<file path="config.mk">
export PLATFORM = ihp-sg13g2
export DESIGN_NAME = fm0_miller_encoder_flat
export DESIGN_NICKNAME = d
export VERILOG_FILES = /design/src/rtl/fm0_miller_encoder_if.sv /design/src/rtl/fm0_miller_encoder.sv /design/src/flat_wrapper.sv
export SDC_FILE = /design/constraint.sdc
export NUM_CORES = 1
export LEC_CHECK = 0
export ABC_AREA = 1
export BUFFER_PORTS_ARGS = -buffer_cell sg13g2_buf_2
export CAP_MARGIN = 20
export CORE_ASPECT_RATIO = 0.6
export CORE_MARGIN = 20
export CORE_UTILIZATION = 23
export CTS_BUF_LIST = sg13g2_buf_4 sg13g2_buf_8
export DETAILED_ROUTE_END_ITERATION = 10
export PLACE_DENSITY = 0.4
export SLEW_MARGIN = 20
export SYNTH_ARGS = -nofsm -noshare
export SYNTH_HDL_FRONTEND = slang
export SYNTH_SLANG_ARGS = --single-unit
</file>
<file path="constraint.sdc">
create_clock -name clk -period 1.7 [get_ports clk]
set_input_delay 0.085 -clock clk [delete_from_list [all_inputs] [get_ports clk]]
set_output_delay 0.085 -clock clk [all_outputs]
set_load 0.05 [all_outputs]
</file>
<file path="src/rtl/fm0_miller_encoder_if.sv">
// Data, control and line-side signals of the FM0/Miller backscatter encoder.
// The master (stimulus) side drives frame control, data and sample strobe.
interface fm0_miller_encoder_if #(
  parameter int HALF_W = 8
);
  logic              start;
  logic [1:0]        mode;
  logic [HALF_W-1:0] half_len;
  logic              pre_en;
  logic              trext;
  logic              in_bit;
  logic              in_vld;
  logic              in_last;
  logic              in_rdy;
  logic              out_stb;
  logic              out_dat;
  logic              busy;
  logic              underrun;

  modport master (
    output start, mode, half_len, pre_en, trext,
    output in_bit, in_vld, in_last, out_stb,
    input  in_rdy, out_dat, busy, underrun
  );

  modport slave (
    input  start, mode, half_len, pre_en, trext,
    input  in_bit, in_vld, in_last, out_stb,
    output in_rdy, out_dat, busy, underrun
  );
endinterface

</file>
<file path="src/rtl/fm0_miller_encoder.sv">
// Tag-side line encoder: FM0 or Miller M=2/4/8 with optional Gen2 pilot and
// preamble, trailing dummy-1 symbol, paced by an external sample strobe.
module fm0_miller_encoder #(
  parameter int               HALF_W       = 8,
  parameter int               PRE_LEN      = 6,
  parameter logic [PRE_LEN-1:0] PRE_FM0    = 6'b101001,
  parameter logic [PRE_LEN-1:0] PRE_MIL    = 6'b010111,
  parameter int               FM0_VIOL_IDX = 4
) (
  input logic               clk,
  input logic               rst,
  fm0_miller_encoder_if.slave bus
);
  typedef enum logic [2:0] {IDLE, PILOT, PRE, DATA, DUMMY} state_t;

  state_t            state_reg;
  logic [1:0]        mode_reg;
  logic [HALF_W-1:0] hl_reg;
  logic [HALF_W-1:0] tick_reg;
  logic [3:0]        h_reg;
  logic [4:0]        sym_reg;
  logic [4:0]        pilot_last_reg;
  logic              bit_reg;
  logic              prev_reg;
  logic              lvl_reg;
  logic              entry_reg;
  logic              last_reg;
  logic              out_dat_reg;
  logic              busy_reg;
  logic              underrun_reg;

  logic               is_fm0;
  logic [3:0]         h_last;
  logic [3:0]         h_mid;
  logic               first_tick;
  logic               tick_last;
  logic               sym_end;
  logic [PRE_LEN-1:0] pre_shift;
  logic               pre_bit;
  logic               viol;
  logic               cur_bit;
  logic               toggle;
  logic               lvl_next;
  logic               out_next;
  logic               rdy;
  logic               take;
  logic               starve;
  logic [4:0]         pilot_n;

  always_comb begin
    is_fm0     = (mode_reg == 2'd0);
    h_last     = {mode_reg == 2'd3, mode_reg >= 2'd2, mode_reg >= 2'd1, 1'b1};
    h_mid      = 4'b0001 << mode_reg;
    first_tick = (tick_reg == '0);
    tick_last  = (tick_reg == hl_reg - HALF_W'(1));
    sym_end    = tick_last && (h_reg == h_last);
    pre_shift  = (is_fm0 ? PRE_FM0 : PRE_MIL) << sym_reg;
    pre_bit    = pre_shift[PRE_LEN-1];
    viol       = is_fm0 && (state_reg == PRE) && (sym_reg == 5'(FM0_VIOL_IDX));

    // A data symbol starts either on the first strobe in DATA or right after the previous one ends.
    rdy    = bus.out_stb && (state_reg == DATA) && (entry_reg || (sym_end && !last_reg));
    take   = rdy && bus.in_vld;
    starve = rdy && !bus.in_vld;

    cur_bit = 1'b0;
    case (state_reg)
      PRE:     cur_bit = pre_bit;
      DATA:    cur_bit = entry_reg ? (bus.in_vld ? bus.in_bit : 1'b1) : bit_reg;
      DUMMY:   cur_bit = 1'b1;
      default: cur_bit = 1'b0;
    endcase

    if (is_fm0) begin
      toggle = first_tick && (((h_reg == 4'd0) && !viol) || ((h_reg == 4'd1) && !cur_bit));
    end else begin
      toggle = first_tick && (((h_reg == 4'd0) && !cur_bit && !prev_reg) ||
                              ((h_reg == h_mid) && cur_bit));
    end
    lvl_next = lvl_reg ^ toggle;
    out_next = is_fm0 ? lvl_next : (lvl_next ^ h_reg[0]);

    if (bus.mode == 2'd0) begin
      pilot_n = bus.trext ? 5'd12 : 5'd0;
    end else begin
      pilot_n = bus.trext ? 5'd16 : 5'd4;
    end
  end

  always_ff @(posedge clk) begin
    if (rst) begin
      state_reg      <= IDLE;
      mode_reg       <= '0;
      hl_reg         <= '0;
      tick_reg       <= '0;
      h_reg          <= '0;
      sym_reg        <= '0;
      pilot_last_reg <= '0;
      bit_reg        <= 1'b0;
      prev_reg       <= 1'b0;
      lvl_reg        <= 1'b0;
      entry_reg      <= 1'b0;
      last_reg       <= 1'b0;
      out_dat_reg    <= 1'b0;
      busy_reg       <= 1'b0;
      underrun_reg   <= 1'b0;
    end else begin
      underrun_reg <= starve;
      if (state_reg == IDLE) begin
        if (bus.start) begin
          mode_reg       <= bus.mode;
          hl_reg         <= (bus.half_len == '0) ? HALF_W'(1) : bus.half_len;
          pilot_last_reg <= pilot_n - 5'd1;
          busy_reg       <= 1'b1;
          lvl_reg        <= 1'b0;
          prev_reg       <= 1'b1;
          tick_reg       <= '0;
          h_reg          <= '0;
          sym_reg        <= '0;
          last_reg       <= 1'b0;
          entry_reg      <= !bus.pre_en;
          if (!bus.pre_en) begin
            state_reg <= DATA;
          end else if (pilot_n != 5'd0) begin
            state_reg <= PILOT;
          end else begin
            state_reg <= PRE;
          end
        end else if (bus.out_stb) begin
          // The last dummy sample stays on the line until the following strobe.
          out_dat_reg <= 1'b0;
          busy_reg    <= 1'b0;
        end
      end else if (bus.out_stb) begin
        lvl_reg     <= lvl_next;
        out_dat_reg <= out_next;

        if (tick_last) begin
          tick_reg <= '0;
          h_reg    <= (h_reg == h_last) ? 4'd0 : h_reg + 4'd1;
        end else begin
          tick_reg <= tick_reg + HALF_W'(1);
        end

        if (entry_reg) begin
          entry_reg <= 1'b0;
          bit_reg   <= bus.in_bit;
          last_reg  <= bus.in_last;
          if (!bus.in_vld) begin
            state_reg <= DUMMY;
          end
        end

        if (sym_end) begin
          prev_reg <= cur_bit;
          case (state_reg)
            PILOT: begin
              if (sym_reg == pilot_last_reg) begin
                state_reg <= PRE;
                sym_reg   <= '0;
              end else begin
                sym_reg <= sym_reg + 5'd1;
              end
            end
            PRE: begin
              if (sym_reg == 5'(PRE_LEN - 1)) begin
                state_reg <= DATA;
                entry_reg <= 1'b1;
                sym_reg   <= '0;
              end else begin
                sym_reg <= sym_reg + 5'd1;
              end
            end
            DATA: begin
              if (take) begin
                bit_reg  <= bus.in_bit;
                last_reg <= bus.in_last;
              end else begin
                state_reg <= DUMMY;
              end
            end
            default: state_reg <= IDLE;
          endcase
        end
      end
    end
  end

  assign bus.in_rdy   = rdy;
  assign bus.out_dat  = out_dat_reg;
  assign bus.busy     = busy_reg;
  assign bus.underrun = underrun_reg;
endmodule

</file>
<file path="src/flat_wrapper.sv">
// flat-port wrapper written by rule: the top's interface ports become plain ports
module fm0_miller_encoder_flat 
#(
  parameter int               HALF_W       = 8,
  parameter int               PRE_LEN      = 6,
  parameter logic [PRE_LEN-1:0] PRE_FM0    = 6'b101001,
  parameter logic [PRE_LEN-1:0] PRE_MIL    = 6'b010111,
  parameter int               FM0_VIOL_IDX = 4
)
  (clk, rst, bus_start, bus_mode, bus_half_len, bus_pre_en, bus_trext, bus_in_bit, bus_in_vld, bus_in_last, bus_out_stb, bus_in_rdy, bus_out_dat, bus_busy, bus_underrun);
  fm0_miller_encoder_if #(.HALF_W(HALF_W)) bus_i ();
  input logic clk;
  input logic rst;
  input wire logic [$bits(bus_i.start)-1:0] bus_start;
  input wire logic [$bits(bus_i.mode)-1:0] bus_mode;
  input wire logic [$bits(bus_i.half_len)-1:0] bus_half_len;
  input wire logic [$bits(bus_i.pre_en)-1:0] bus_pre_en;
  input wire logic [$bits(bus_i.trext)-1:0] bus_trext;
  input wire logic [$bits(bus_i.in_bit)-1:0] bus_in_bit;
  input wire logic [$bits(bus_i.in_vld)-1:0] bus_in_vld;
  input wire logic [$bits(bus_i.in_last)-1:0] bus_in_last;
  input wire logic [$bits(bus_i.out_stb)-1:0] bus_out_stb;
  output wire logic [$bits(bus_i.in_rdy)-1:0] bus_in_rdy;
  output wire logic [$bits(bus_i.out_dat)-1:0] bus_out_dat;
  output wire logic [$bits(bus_i.busy)-1:0] bus_busy;
  output wire logic [$bits(bus_i.underrun)-1:0] bus_underrun;
  assign bus_i.start = bus_start;
  assign bus_i.mode = bus_mode;
  assign bus_i.half_len = bus_half_len;
  assign bus_i.pre_en = bus_pre_en;
  assign bus_i.trext = bus_trext;
  assign bus_i.in_bit = bus_in_bit;
  assign bus_i.in_vld = bus_in_vld;
  assign bus_i.in_last = bus_in_last;
  assign bus_i.out_stb = bus_out_stb;
  assign bus_in_rdy = bus_i.in_rdy;
  assign bus_out_dat = bus_i.out_dat;
  assign bus_busy = bus_i.busy;
  assign bus_underrun = bus_i.underrun;
  fm0_miller_encoder #(.HALF_W(HALF_W), .PRE_LEN(PRE_LEN), .PRE_FM0(PRE_FM0), .PRE_MIL(PRE_MIL), .FM0_VIOL_IDX(FM0_VIOL_IDX)) u_core (.clk(clk), .rst(rst), .bus(bus_i));
endmodule
</file>
==> results of run 1 <==
-- what timing repair did --
item                       in CTS  in global routing
pin swaps                       3                 17
setup buffers                   3                 12
setup endpoints to repair       2                 20
resized for setup               1                 24
-- kinds of logic after synthesis --
kind of cell / share of synthesized area [%]
other cells: 0.150
xor+xnor: 4.49
flops: 42.4
compound gates: 15.0
simple gates: 31.0
buf+inv: 6.89
-- metal layers --
layer   up-vias  global-route usage, %
Metal1     1442                      -
Metal2     1138                   7.73
Metal3        4                   9.88
Metal4        0                      0
Metal5        -                      0
-- power breakdown --
group | total (W) | switching, W | internal [W]
combinational | 0.00157 | 0.000965 | 0.000609
sequential | 0.00184 | 0.000160 | 0.00168
clock | 0.000695 | 0.000294 | 0.000400
-- critical path, delay by kind of cell (launching register included) --
kind,cells,cell delay (ns)
AND/OR/NAND/NOR,11,1.02
XOR/XNOR,1,0.10
flip-flops,1,0.19
buffers and inverters,2,0.20
AO/OA/AOI/OAI,1,0.06
-- cell usage after synthesis, types with 3 or more instances --
master    number
nand2_1       67
inv_1         48
nor2_1        45
dfrbpq_1      42
a21oi_1       39
o21ai_1       31
nand3_1       23
xnor2_1       15
nor3_1        11
nand4_1       10
buf_1          8
nor2_2         5
nor4_1         5
a21o_1         3
nand2b_1       3
-- worst paths after layout --
check                                                   start                          endpoint  slack, ns
worst max-delay path            u_core.hl_reg[0]$_SDFFE_PP0P_  u_core.state_reg[2]$_SDFFE_PP0P_       0.03
worst min-delay path                               bus_in_vld    u_core.bus.underrun$_SDFF_PP0_       0.05
worst max register to register  u_core.hl_reg[0]$_SDFFE_PP0P_  u_core.state_reg[2]$_SDFFE_PP0P_       0.03
worst min register to register    u_core.bit_reg$_SDFFE_PP0P_       u_core.bit_reg$_SDFFE_PP0P_       0.30
-- metrics by stage --
| stage | instances | hold slack (ns) | utilization (%) | setup WS [ns] |
|---|---|---|---|---|
| final | 485 | 0.0541 | 29.0 | 0.0343 |
| after floorplan | 415 | 0.144 | - | 0.116 |
| after global routing | 485 | 0.0346 | 29.0 | -0.135 |
| after global placement | 457 | 0.234 | 26.9 | 0.0387 |
| after detailed placement | 457 | 0.237 | 26.9 | 0.00155 |
| after CTS | 475 | 0.0396 | 28.2 | 0.0339 |
-- layout make-up --
class / instances / share of cell area (%)
inverters: 50 / 4.73
flip-flops and latches: 42 / 34.6
clock buffers: 9 / 3.57
repair buffers: 63 / 9.09
multi-input cells: 273 / 42.3
tie cells: 42 / 5.12
clock inverters: 6 / 0.549
==> results.ini, run 1 <==
[clock_tree]
cts-buffers-inserted=9
h-tree-depth=3
root_buffer=buf_8
cts_tree=done
insertion_delay_ns=0.18
clock_path_buffers=2
clock_sinks=42
clk_pin_slew_ns=0.03
hold_buffers=0

[grt]
grt.overflow.total=0
grt_pass1_vias=2785
grt_use_total_pct=4.48
grt_max_degree=9
grt_pass1_wl_mm=17.2
antenna_found_initial=0

[place]
place_area_sq_um=5510
port_buffers=22
dp_hpwl_mm=9.22
gp_congestion=0.483

[worst_setup_path]
path_cells=nor2_2 > buf_1 > nand4_1 > nand2_1 > xnor2_1 > nand2_1 > nor2_2 > nand4_1 > nand2_2 > nand3_1 > buf_4 > nand2_1 > nand3_1 > nand2_1 > a21oi_1
critPathLaunchType=register
crit_path_frequent_cell=nand2_1
arrival_ns=1.73
critPathMaxFanout=7
worstSetupPathType=reg2reg
r2r_cells=15
cpPeakStageDelay_ns=0.19
cp_slowest_cell=dfrbpq_2
worst_ep_required_time_ns=1.76
endpoint_kind=register

[job]
drv_cap=0

[timing]
post-route-period-util_pct=98.0
tightest_slew_ns=0.251
rsz0062_at_grt=true
layout_min_cycle_time_ns=1.67
setup_violations=0
fmax_mhz=600
finClkSkew_ns=0.00361
fanout_violations=0
finalSetupTns_ns=0
hold_violations=0
max-slew-margin-rel_pct=90.0
finalMaxSlewViolations=0

[finish]
layout.cells.most_common_list=58 x nand2_1, 51 x inv_1, 43 x nor2_1
ff_latch_area_sq_um=2060
drive_above_1_share_pct=13.8
multi_input_area_sq_um=2520
final_common_cell=nand2_1
fin_nets=500
final_cell_area_sq_um=5950
area_delta_synth_final_pct=22.8
num-fill-cells=1488
insertedDiodeCount=0

[synthesis]
seq_area_frac_synth_pct=42.4
ys.flop_type=dfrbpq_1
synth.ff_latch_count=42
avgSynthCellArea_sq_um=13.0
synth_top_area_share_pct=42.4
yosysTopAreaCell=dfrbpq_1
syn_inst=374
synth_area_leaders=dfrbpq_1 42%, nand2_1 10%, a21oi_1 7.3%
yosys_warnings=1
synth_cell_types=28
synthesis.area_sq_um=4850

[detailed_routing]
dr_wl_metal3_mm=6.77
metal2_length_mm=4.67
viasPerCell=5.33
wl_metal4_um=3
top_layer=Metal4
drt_wl_total_mm=11.4
drtPass1Iterations=4
routedWlPerCell_um=23.6
num_vias=2584
drcViolationCount=0
initialDrtViolationCount=55
ant_nets=0

[hold_path]
whs_path_depth=2
hold_path_class=in2reg

[floorplan]
core_area_sq_um=20500
dieArea_sq_um=34700
die_y_um=152
num_io_pins=23
rows=29
die_x_um=227
start_util_pct=23.6
tap_cells=0

[pwr]
powerDensity_nw_per_um2=691
p_leak_nw=912
vdd_drop_max_mv=20.4
fin_total_pwr_w=0.00411

[status]
status=finished clean

Note: power is estimated with default switching activity, not from simulation.
==> inputs of run 2 (changes only) <==
--- a/config.mk
+++ b/config.mk
@@ -5,15 +5,16 @@
 export SDC_FILE = /design/constraint.sdc
 export NUM_CORES = 1
 export LEC_CHECK = 0
-export ABC_AREA = 1
+export ABC_AREA = 0
 export BUFFER_PORTS_ARGS = -buffer_cell sg13g2_buf_2
 export CAP_MARGIN = 20
 export CORE_ASPECT_RATIO = 0.6
 export CORE_MARGIN = 20
-export CORE_UTILIZATION = 23
+export CORE_UTILIZATION = 48
 export CTS_BUF_LIST = sg13g2_buf_4 sg13g2_buf_8
 export DETAILED_ROUTE_END_ITERATION = 10
-export PLACE_DENSITY = 0.4
+export GPL_ROUTABILITY_DRIVEN = 1
+export PLACE_DENSITY = 0.71
 export SLEW_MARGIN = 20
 export SYNTH_ARGS = -nofsm -noshare
 export SYNTH_HDL_FRONTEND = slang
==> run 2 against run 1 <==
  * Worst setup slack got worse by 0.031 ns
  * Design area is 4.1% higher
  * First-iteration DRC count increased by 82%
  * Combinational power shrank 29%
  * Non-clock buffer count up 12
  * Register-to-register slack got worse by 0.03 ns
  * Sequential share of layout area shrank 1.2 points
  * Via count up 8.2%
  * Synthesized area is 5.9% higher
  * Critical path depth decreased by 5
  * Core utilization grew 33 points
  * Sequential power down 11%
  * Largest cell class unchanged
  * Largest power group unchanged
==> results.ini, run 2 <==
[place]
gp_congestion=0.522  ; +8.0%
port_buffers=22  ; unchanged
dp_hpwl_mm=8.25  ; -11%
place_ws_ns=-0.0498  ; -0.0513 ns

[grt]
grt.overflow.total=0  ; unchanged
grt_use_total_pct=6.95  ; +2.5 points
antenna_found_initial=0  ; unchanged
grt_pass1_vias=2925  ; +5.0%
grt_max_degree=9  ; unchanged
grt_pass1_wl_mm=16.9  ; -1.8%

[timing]
setup_violations=0  ; unchanged
hold_violations=0  ; unchanged
tightest_slew_ns=0.315  ; +0.0643 ns
finClkSkew_ns=0.0129  ; +0.00930 ns
rsz0062_at_grt=true
fanout_violations=0  ; unchanged
post-route-period-util_pct=99.8  ; +1.8 points
max-slew-margin-rel_pct=87.4  ; -2.6 points
finalSetupTns_ns=0  ; unchanged
setup_slack_ns=0.00349  ; -0.0308 ns
layout_min_cycle_time_ns=1.70  ; +0.0308 ns
hold_slack_ns=0.0164  ; -0.0377 ns
fmax_mhz=589  ; -1.8%
finalMaxSlewViolations=0  ; unchanged

[worst_setup_path]
crit_path_frequent_cell=buf_2
critPathBufInv=3  ; +1
cp_slowest_cell=dfrbpq_2
worst_ep_required_time_ns=1.80  ; +0.04 ns
r2r-start=u_core.hl_reg[2]$_SDFFE_PP0P_
path_cells=nor4_2 > buf_2 > xor2_1 > a221oi_1 > buf_1 > nor4_1 > o21ai_1 > buf_2 > or4_1 > a21oi_1
endpoint_kind=register
critPathLaunch=u_core.hl_reg[2]$_SDFFE_PP0P_
worstSetupPathType=reg2reg
cpPeakStageDelay_ns=0.19  ; about the same
arrival_ns=1.80  ; +0.07 ns
critPathMaxFanout=6  ; -1
critPathLaunchType=register
critical_path.top_delay_family=simple AND/OR/NAND/NOR gates

[pwr]
p_int_w=0.00218  ; -19%
power_switching_w=0.00101  ; -29%
pwr-share-comb_pct=34.9  ; -3.4 points
p_leak_nw=265  ; -71%
p_sw_share_pct=31.6  ; -2.9 points
power.share.clock_pct=14.1  ; -2.8 points
vdd_drop_max_mv=13.7  ; -33%
p_seq_share_pct=51.0  ; +6.2 points
fin_total_pwr_w=0.00319  ; -23%
powerDensity_nw_per_um2=514  ; -26%

[floorplan]
die_x_um=174  ; -24%
dieArea_sq_um=20800  ; -40%
tap_cells=0  ; unchanged
rows=20  ; -31%
num_io_pins=23  ; unchanged
start_util_pct=51.1  ; +27 points
die_y_um=120  ; -21%
core_area_sq_um=10100  ; -51%

[detailed_routing]
drtPass1Iterations=4  ; unchanged
viasPerCell=5.76  ; +8.2%
drt_wl_total_mm=10.6  ; -7.6%
routedWlPerCell_um=21.8  ; -7.6%
ant_nets=0  ; unchanged
num_vias=2796  ; +8.2%
initialDrtViolationCount=100  ; +82%
drcViolationCount=0  ; unchanged

[hold_path]
hp-start=bus_in_last
hold_path_class=in2reg

[finish]
final_util_pct=61.6  ; +33 points
insertedDiodeCount=0  ; unchanged
area_delta_synth_final_pct=20.6
drive_above_1_share_pct=12.6  ; -1.2 points
final_common_cell=nand2_1
layout.cells.most_common_list=48 x nand2_1, 46 x buf_1, 42 x tiehi
fin_nets=500  ; unchanged

[synthesis]
synth_area_leaders=dfrbpq_1 40%, nand2_1 6.8%, a21oi_1 6.0%
syn_inst=366  ; -2.1%
ys.flop_type=dfrbpq_1
synth_most_common_cell=nand2_1
synthMuxAreaShare_pct=3.53  ; +3.5 points
seq_area_frac_synth_pct=40.1  ; -2.4 points
yosys_warnings=1  ; unchanged
synth_xor_area_share_pct=4.81  ; +0.31 points
synthSimpleGateAreaFrac_pct=33.9  ; +2.8 points
synth_comb_area_leader=simple AND/OR/NAND/NOR gates
synth_top_area_share_pct=40.1  ; -2.4 points
synth.ff_latch_count=42  ; unchanged
yosysTopAreaCell=dfrbpq_1
netlist_top_cells_count=48 x nand2_1, 42 x dfrbpq_1, 41 x nor2_1, 34 x a21oi_1, 27 x o21ai_1
synthesis.area_sq_um=5130  ; +5.9%
avgSynthCellArea_sq_um=14.0  ; +8.2%
synth_cell_types=30  ; +7.1%
synth_compound_area_share_pct=13.9  ; -1.1 points

[status]
status=finished clean

[clock_tree]
h-tree-depth=3  ; unchanged
root_buffer=buf_4
cts-buffers-inserted=9  ; unchanged
cts_tree=done
clock_path_buffers=2  ; unchanged
insertion_delay_ns=0.24  ; +0.06 ns
clk_pin_slew_ns=0.06  ; +0.03 ns
clock_sinks=42  ; unchanged

[job]
drv_cap=0  ; unchanged

[run 2: changes by cell type after synthesis, sizes merged, moves of 10 or more]
cell,before,now
nor3,11,21
nand3,23,12
xor2,0,11
mux2,0,10
inv,50,16
nand2,69,51
[run 2: metal layers]
layer | vias to the layer above | track usage [%] | share of wire (%) | routed length [um]
Metal2 | 1247 | 14.7 | 46 | 4880
Metal3 | 47 | 13.0 | 51 | 5400
Metal5 | - | 0.150 | 0.77 | 81
Metal1 | 1498 | - | - | -
Metal4 | 4 | 0.0226 | 2.0 | 210
[run 2: repair_timing]
item                                    4_1_cts  5_1_grt
setup buffers                                 3       10
gates resized for setup                       0       24
hold buffers                                  1        0
endpoints found under the setup margin        2       19
pin swaps                                     3       14
hold endpoints to repair                      2        0
[run 2: worst reg2reg max path, delay by kind of cell (launching register included)]
kind                      cells  stage delay, ns
AOI/OAI and AO/OA             3            0.37
xor gates and xnor gates      1            0.13
buffers and inverters         3            0.37
DFF                           1            0.19
and+or+nand+nor               3            0.52
[run 2: layout make-up]
cell class	instances	area, sq um
Clock buffer	9	131
Clock inverter	6	32.7
Fill cell	554	3860
Inverter	16	87.1
Multi-Input combinational cell	295	2950
Sequential cell	42	2070
Tie cell	42	305
Timing Repair Buffer	75	619
[run 2: worst paths after layout]
path / end / slack (ns) / depth (start not counted)
setup / recovery: u_core.sym_reg[3]$_SDFFE_PP0P_ / 0.003 / 10
hold / removal: u_core.last_reg$_SDFFE_PP0P_ / 0.02 / 3
setup reg to reg: u_core.sym_reg[3]$_SDFFE_PP0P_ / 0.003 / 10
hold reg to reg: u_core.pilot_last_reg[4]$_SDFFE_PP0P_ / 0.32 / 2
[run 2: cell families after synthesis]
kind of cell | after synthesis
buffers and inverters | 28
DFF | 42
and+or+nand+nor | 195
other | 1
muxes | 10
xor gates and xnor gates | 17
AOI/OAI and AO/OA | 73
[run 2: stage by stage]
| step | std cells | cell area (sq um) |
|---|---|---|
| final | 485 | 6190 |
| after detailed placement | 456 | 5820 |
| after global routing | 485 | 6190 |
| after floorplan | 407 | 5430 |
| after global placement | 456 | 5820 |
| after CTS | 475 | 6020 |
[run 2: power by group through the flow]
| stage | Combinational [W] | Clock (W) | Sequential (W) |
|---|---|---|---|
| final | 0.00111 | 0.000449 | 0.00163 |
| after global routing | 0.00123 | 0.000499 | 0.00164 |
| after global placement | 0.00101 | 0 | 0.00164 |
| after floorplan | 0.000715 | 0 | 0.00163 |
| after detailed placement | 0.00103 | 0 | 0.00164 |
| after CTS | 0.00104 | 0.000458 | 0.00162 |
==> inputs of run 3 (changes only) <==
--- a/config.mk
+++ b/config.mk
@@ -10,12 +10,11 @@
 export CAP_MARGIN = 20
 export CORE_ASPECT_RATIO = 0.6
 export CORE_MARGIN = 20
-export CORE_UTILIZATION = 48
+export CORE_UTILIZATION = 45
 export CTS_BUF_LIST = sg13g2_buf_4 sg13g2_buf_8
 export DETAILED_ROUTE_END_ITERATION = 10
 export GPL_ROUTABILITY_DRIVEN = 1
-export PLACE_DENSITY = 0.71
-export SLEW_MARGIN = 20
+export PLACE_DENSITY = 0.67
 export SYNTH_ARGS = -nofsm -noshare
 export SYNTH_HDL_FRONTEND = slang
 export SYNTH_SLANG_ARGS = --single-unit
==> run 3 against run 2 <==
  * Count of clock-buffer cells in the layout unchanged
  * Core utilization shrank 4.5 points
  * Via count rose by 0.46%
==> results.ini, run 3 (synthesis results as in run 2) <==
[worst_setup_path]
endpoint_kind=register
critPathLaunchType=register
critPathMaxFanout=4  ; -2
arrival_ns=1.80  ; about the same
worst_ep_required_time_ns=1.82  ; +0.02 ns
worstSetupPathType=reg2reg

[grt]
grt.overflow.total=0  ; unchanged
grt_pass1_wl_mm=16.7  ; -1.2%
grt_use_total_pct=6.55  ; -0.40 points
grt.metal4_usage_pct=0.0204  ; -0.0022 points
gr-usage-metal2_pct=13.5  ; -1.2 points
busiest_layer=Metal2
antenna_found_initial=0  ; unchanged
grt_max_degree=9  ; unchanged
use_metal3_pct=12.7  ; -0.37 points
grt_pass1_vias=2904  ; -0.72%

[detailed_routing]
ant_nets=0  ; unchanged
viasPerCell=5.78  ; +0.26%
routedWlPerCell_um=21.5  ; -1.6%
num_vias=2809  ; +0.46%
drt_wl_total_mm=10.4  ; -1.4%
drcViolationCount=0  ; unchanged
drtPass1Iterations=4  ; unchanged
initialDrtViolationCount=102  ; +2.0%

[place]
place_area_sq_um=5830  ; +0.16%
port_buffers=22  ; unchanged
place_ws_ns=-0.0542  ; -0.00444 ns
gp_congestion=0.529  ; +1.2%
dp_hpwl_mm=8.20  ; -0.67%

[timing]
fanout_violations=0  ; unchanged
hold_violations=0  ; unchanged
post-route-period-util_pct=98.8  ; -0.96 points
max-slew-margin-rel_pct=87.5  ; about the same
layout_min_cycle_time_ns=1.68  ; -0.0164 ns
rsz0062_at_grt=true
finClkSkew_ns=0.00633  ; -0.00659 ns
fmax_mhz=595  ; +0.97%
setup_slack_ns=0.0199  ; +0.0164 ns
setup_violations=0  ; unchanged
finalMaxSlewViolations=0  ; unchanged
tightest_slew_ns=0.314  ; -0.000927 ns

[hold_path]
hold_path_class=in2reg

[clock_tree]
h-tree-depth=3  ; unchanged
insertion_delay_ns=0.23  ; about the same
clk_pin_slew_ns=0.05  ; about the same
root_buffer=buf_4
clock_path_buffers=2  ; unchanged
cts_tree=done
clock_sinks=42  ; unchanged
cts-buffers-inserted=9  ; unchanged

[finish]
area_delta_synth_final_pct=21.3
drive_above_1_share_pct=13.2  ; +0.59 points
final_util_pct=57.1  ; -4.5 points
final_cell_area_sq_um=6230  ; +0.56%
final_common_cell=nand2_1
insertedDiodeCount=0  ; unchanged
fin_nets=501  ; +0.20%
layout.cells.most_common_list=47 x nand2_1, 43 x buf_1, 42 x tiehi

[pwr]
p_seq_share_pct=51.6  ; +0.6 points
vdd_drop_max_mv=13.8  ; +0.80%
p_int_w=0.00217  ; -0.57%
p_sw_share_pct=31.4  ; -0.24 points
power_switching_w=0.000990  ; -1.7%
powerDensity_nw_per_um2=507  ; -1.5%
power.share.clock_pct=14.0  ; about the same
pwr-share-comb_pct=34.4  ; -0.5 points
p_leak_nw=309  ; +17%

[floorplan]
num_io_pins=23  ; unchanged
tap_cells=0  ; unchanged
die_y_um=123  ; +2.2%
core_area_sq_um=10900  ; +8.4%
start_util_pct=47.1  ; -4.0 points
rows=21  ; +5.0%
die_x_um=178  ; +2.5%
dieArea_sq_um=21800  ; +4.8%

[status]
status=finished clean

[job]
drv_cap=0  ; unchanged

## run 3: repair_timing
item / in CTS / in global routing
endpoints found under the hold margin: 0 / 1
endpoints found under the setup margin: 2 / 17
pin swaps: 5 / 15
setup buffers: 4 / 9
resized for setup: 3 / 24
hold buffers: 0 / 1
## run 3: area by class of cell
| cell class | instances | area (sq um) |
|---|---|---|
| tie | 42 | 305 |
| multi-input combinational | 295 | 2960 |
| fill | 645 | 4670 |
| clock buffer | 9 | 131 |
| sequential | 42 | 2060 |
| inverter | 16 | 87.1 |
| clock inverter | 6 | 32.7 |
| timing repair buffer | 76 | 648 |
## run 3: through the flow
| step | hold slack, ns | instances | setup TNS (ns) | total power (W) |
|---|---|---|---|---|
| floorplan | 0.191 | 407 | 0 | 0.00234 |
| global placement | 0.256 | 457 | 0 | 0.00264 |
| detailed placement | 0.265 | 457 | -0.0542 | 0.00266 |
| CTS | 0.0133 | 476 | 0 | 0.00310 |
| global route | 0.00616 | 486 | -0.639 | 0.00333 |
| finish | 0.0251 | 486 | 0 | 0.00316 |
## run 3: final timing paths
| kind | slack [ns] | depth (start not counted) | to | startpoint |
|---|---|---|---|---|
| setup / recovery | 0.02 | 11 | u_core.bit_reg$_SDFFE_PP0P_ | u_core.hl_reg[1]$_SDFFE_PP0P_ |
| hold / removal | 0.03 | 2 | u_core.sym_reg[3]$_SDFFE_PP0P_ | rst |
| setup reg to reg | 0.02 | 11 | u_core.bit_reg$_SDFFE_PP0P_ | u_core.hl_reg[1]$_SDFFE_PP0P_ |
| hold reg to reg | 0.31 | 2 | u_core.pilot_last_reg[1]$_SDFFE_PP0P_ | u_core.pilot_last_reg[1]$_SDFFE_PP0P_ |
## run 3: layer usage
layer	wire, um	up-vias
Metal1	-	1499
Metal5	0	-
Metal2	4700	1254
Metal4	252	0
Metal3	5470	56
## run 3: power by group through the flow
stage,logic [W],clock network [W],registers [W]
floorplan,0.000715,0,0.00163
global placement,0.00100,0,0.00164
detailed placement,0.00101,0,0.00164
CTS,0.00102,0.000454,0.00162
global route,0.00119,0.000492,0.00164
finish,0.00109,0.000442,0.00163
## run 3: worst max-delay path, stage by stage (launching register included)
cell and delay [ns]:
dfrbpq_1 0.20, buf_2 0.11, nor2b_2 0.11, a22oi_1 0.07, o21ai_1 0.13, and4_1 0.21
nand3_1 0.18, buf_1 0.11, buf_2 0.08, o21ai_1 0.12, mux2_1 0.19, nor2b_1 0.07
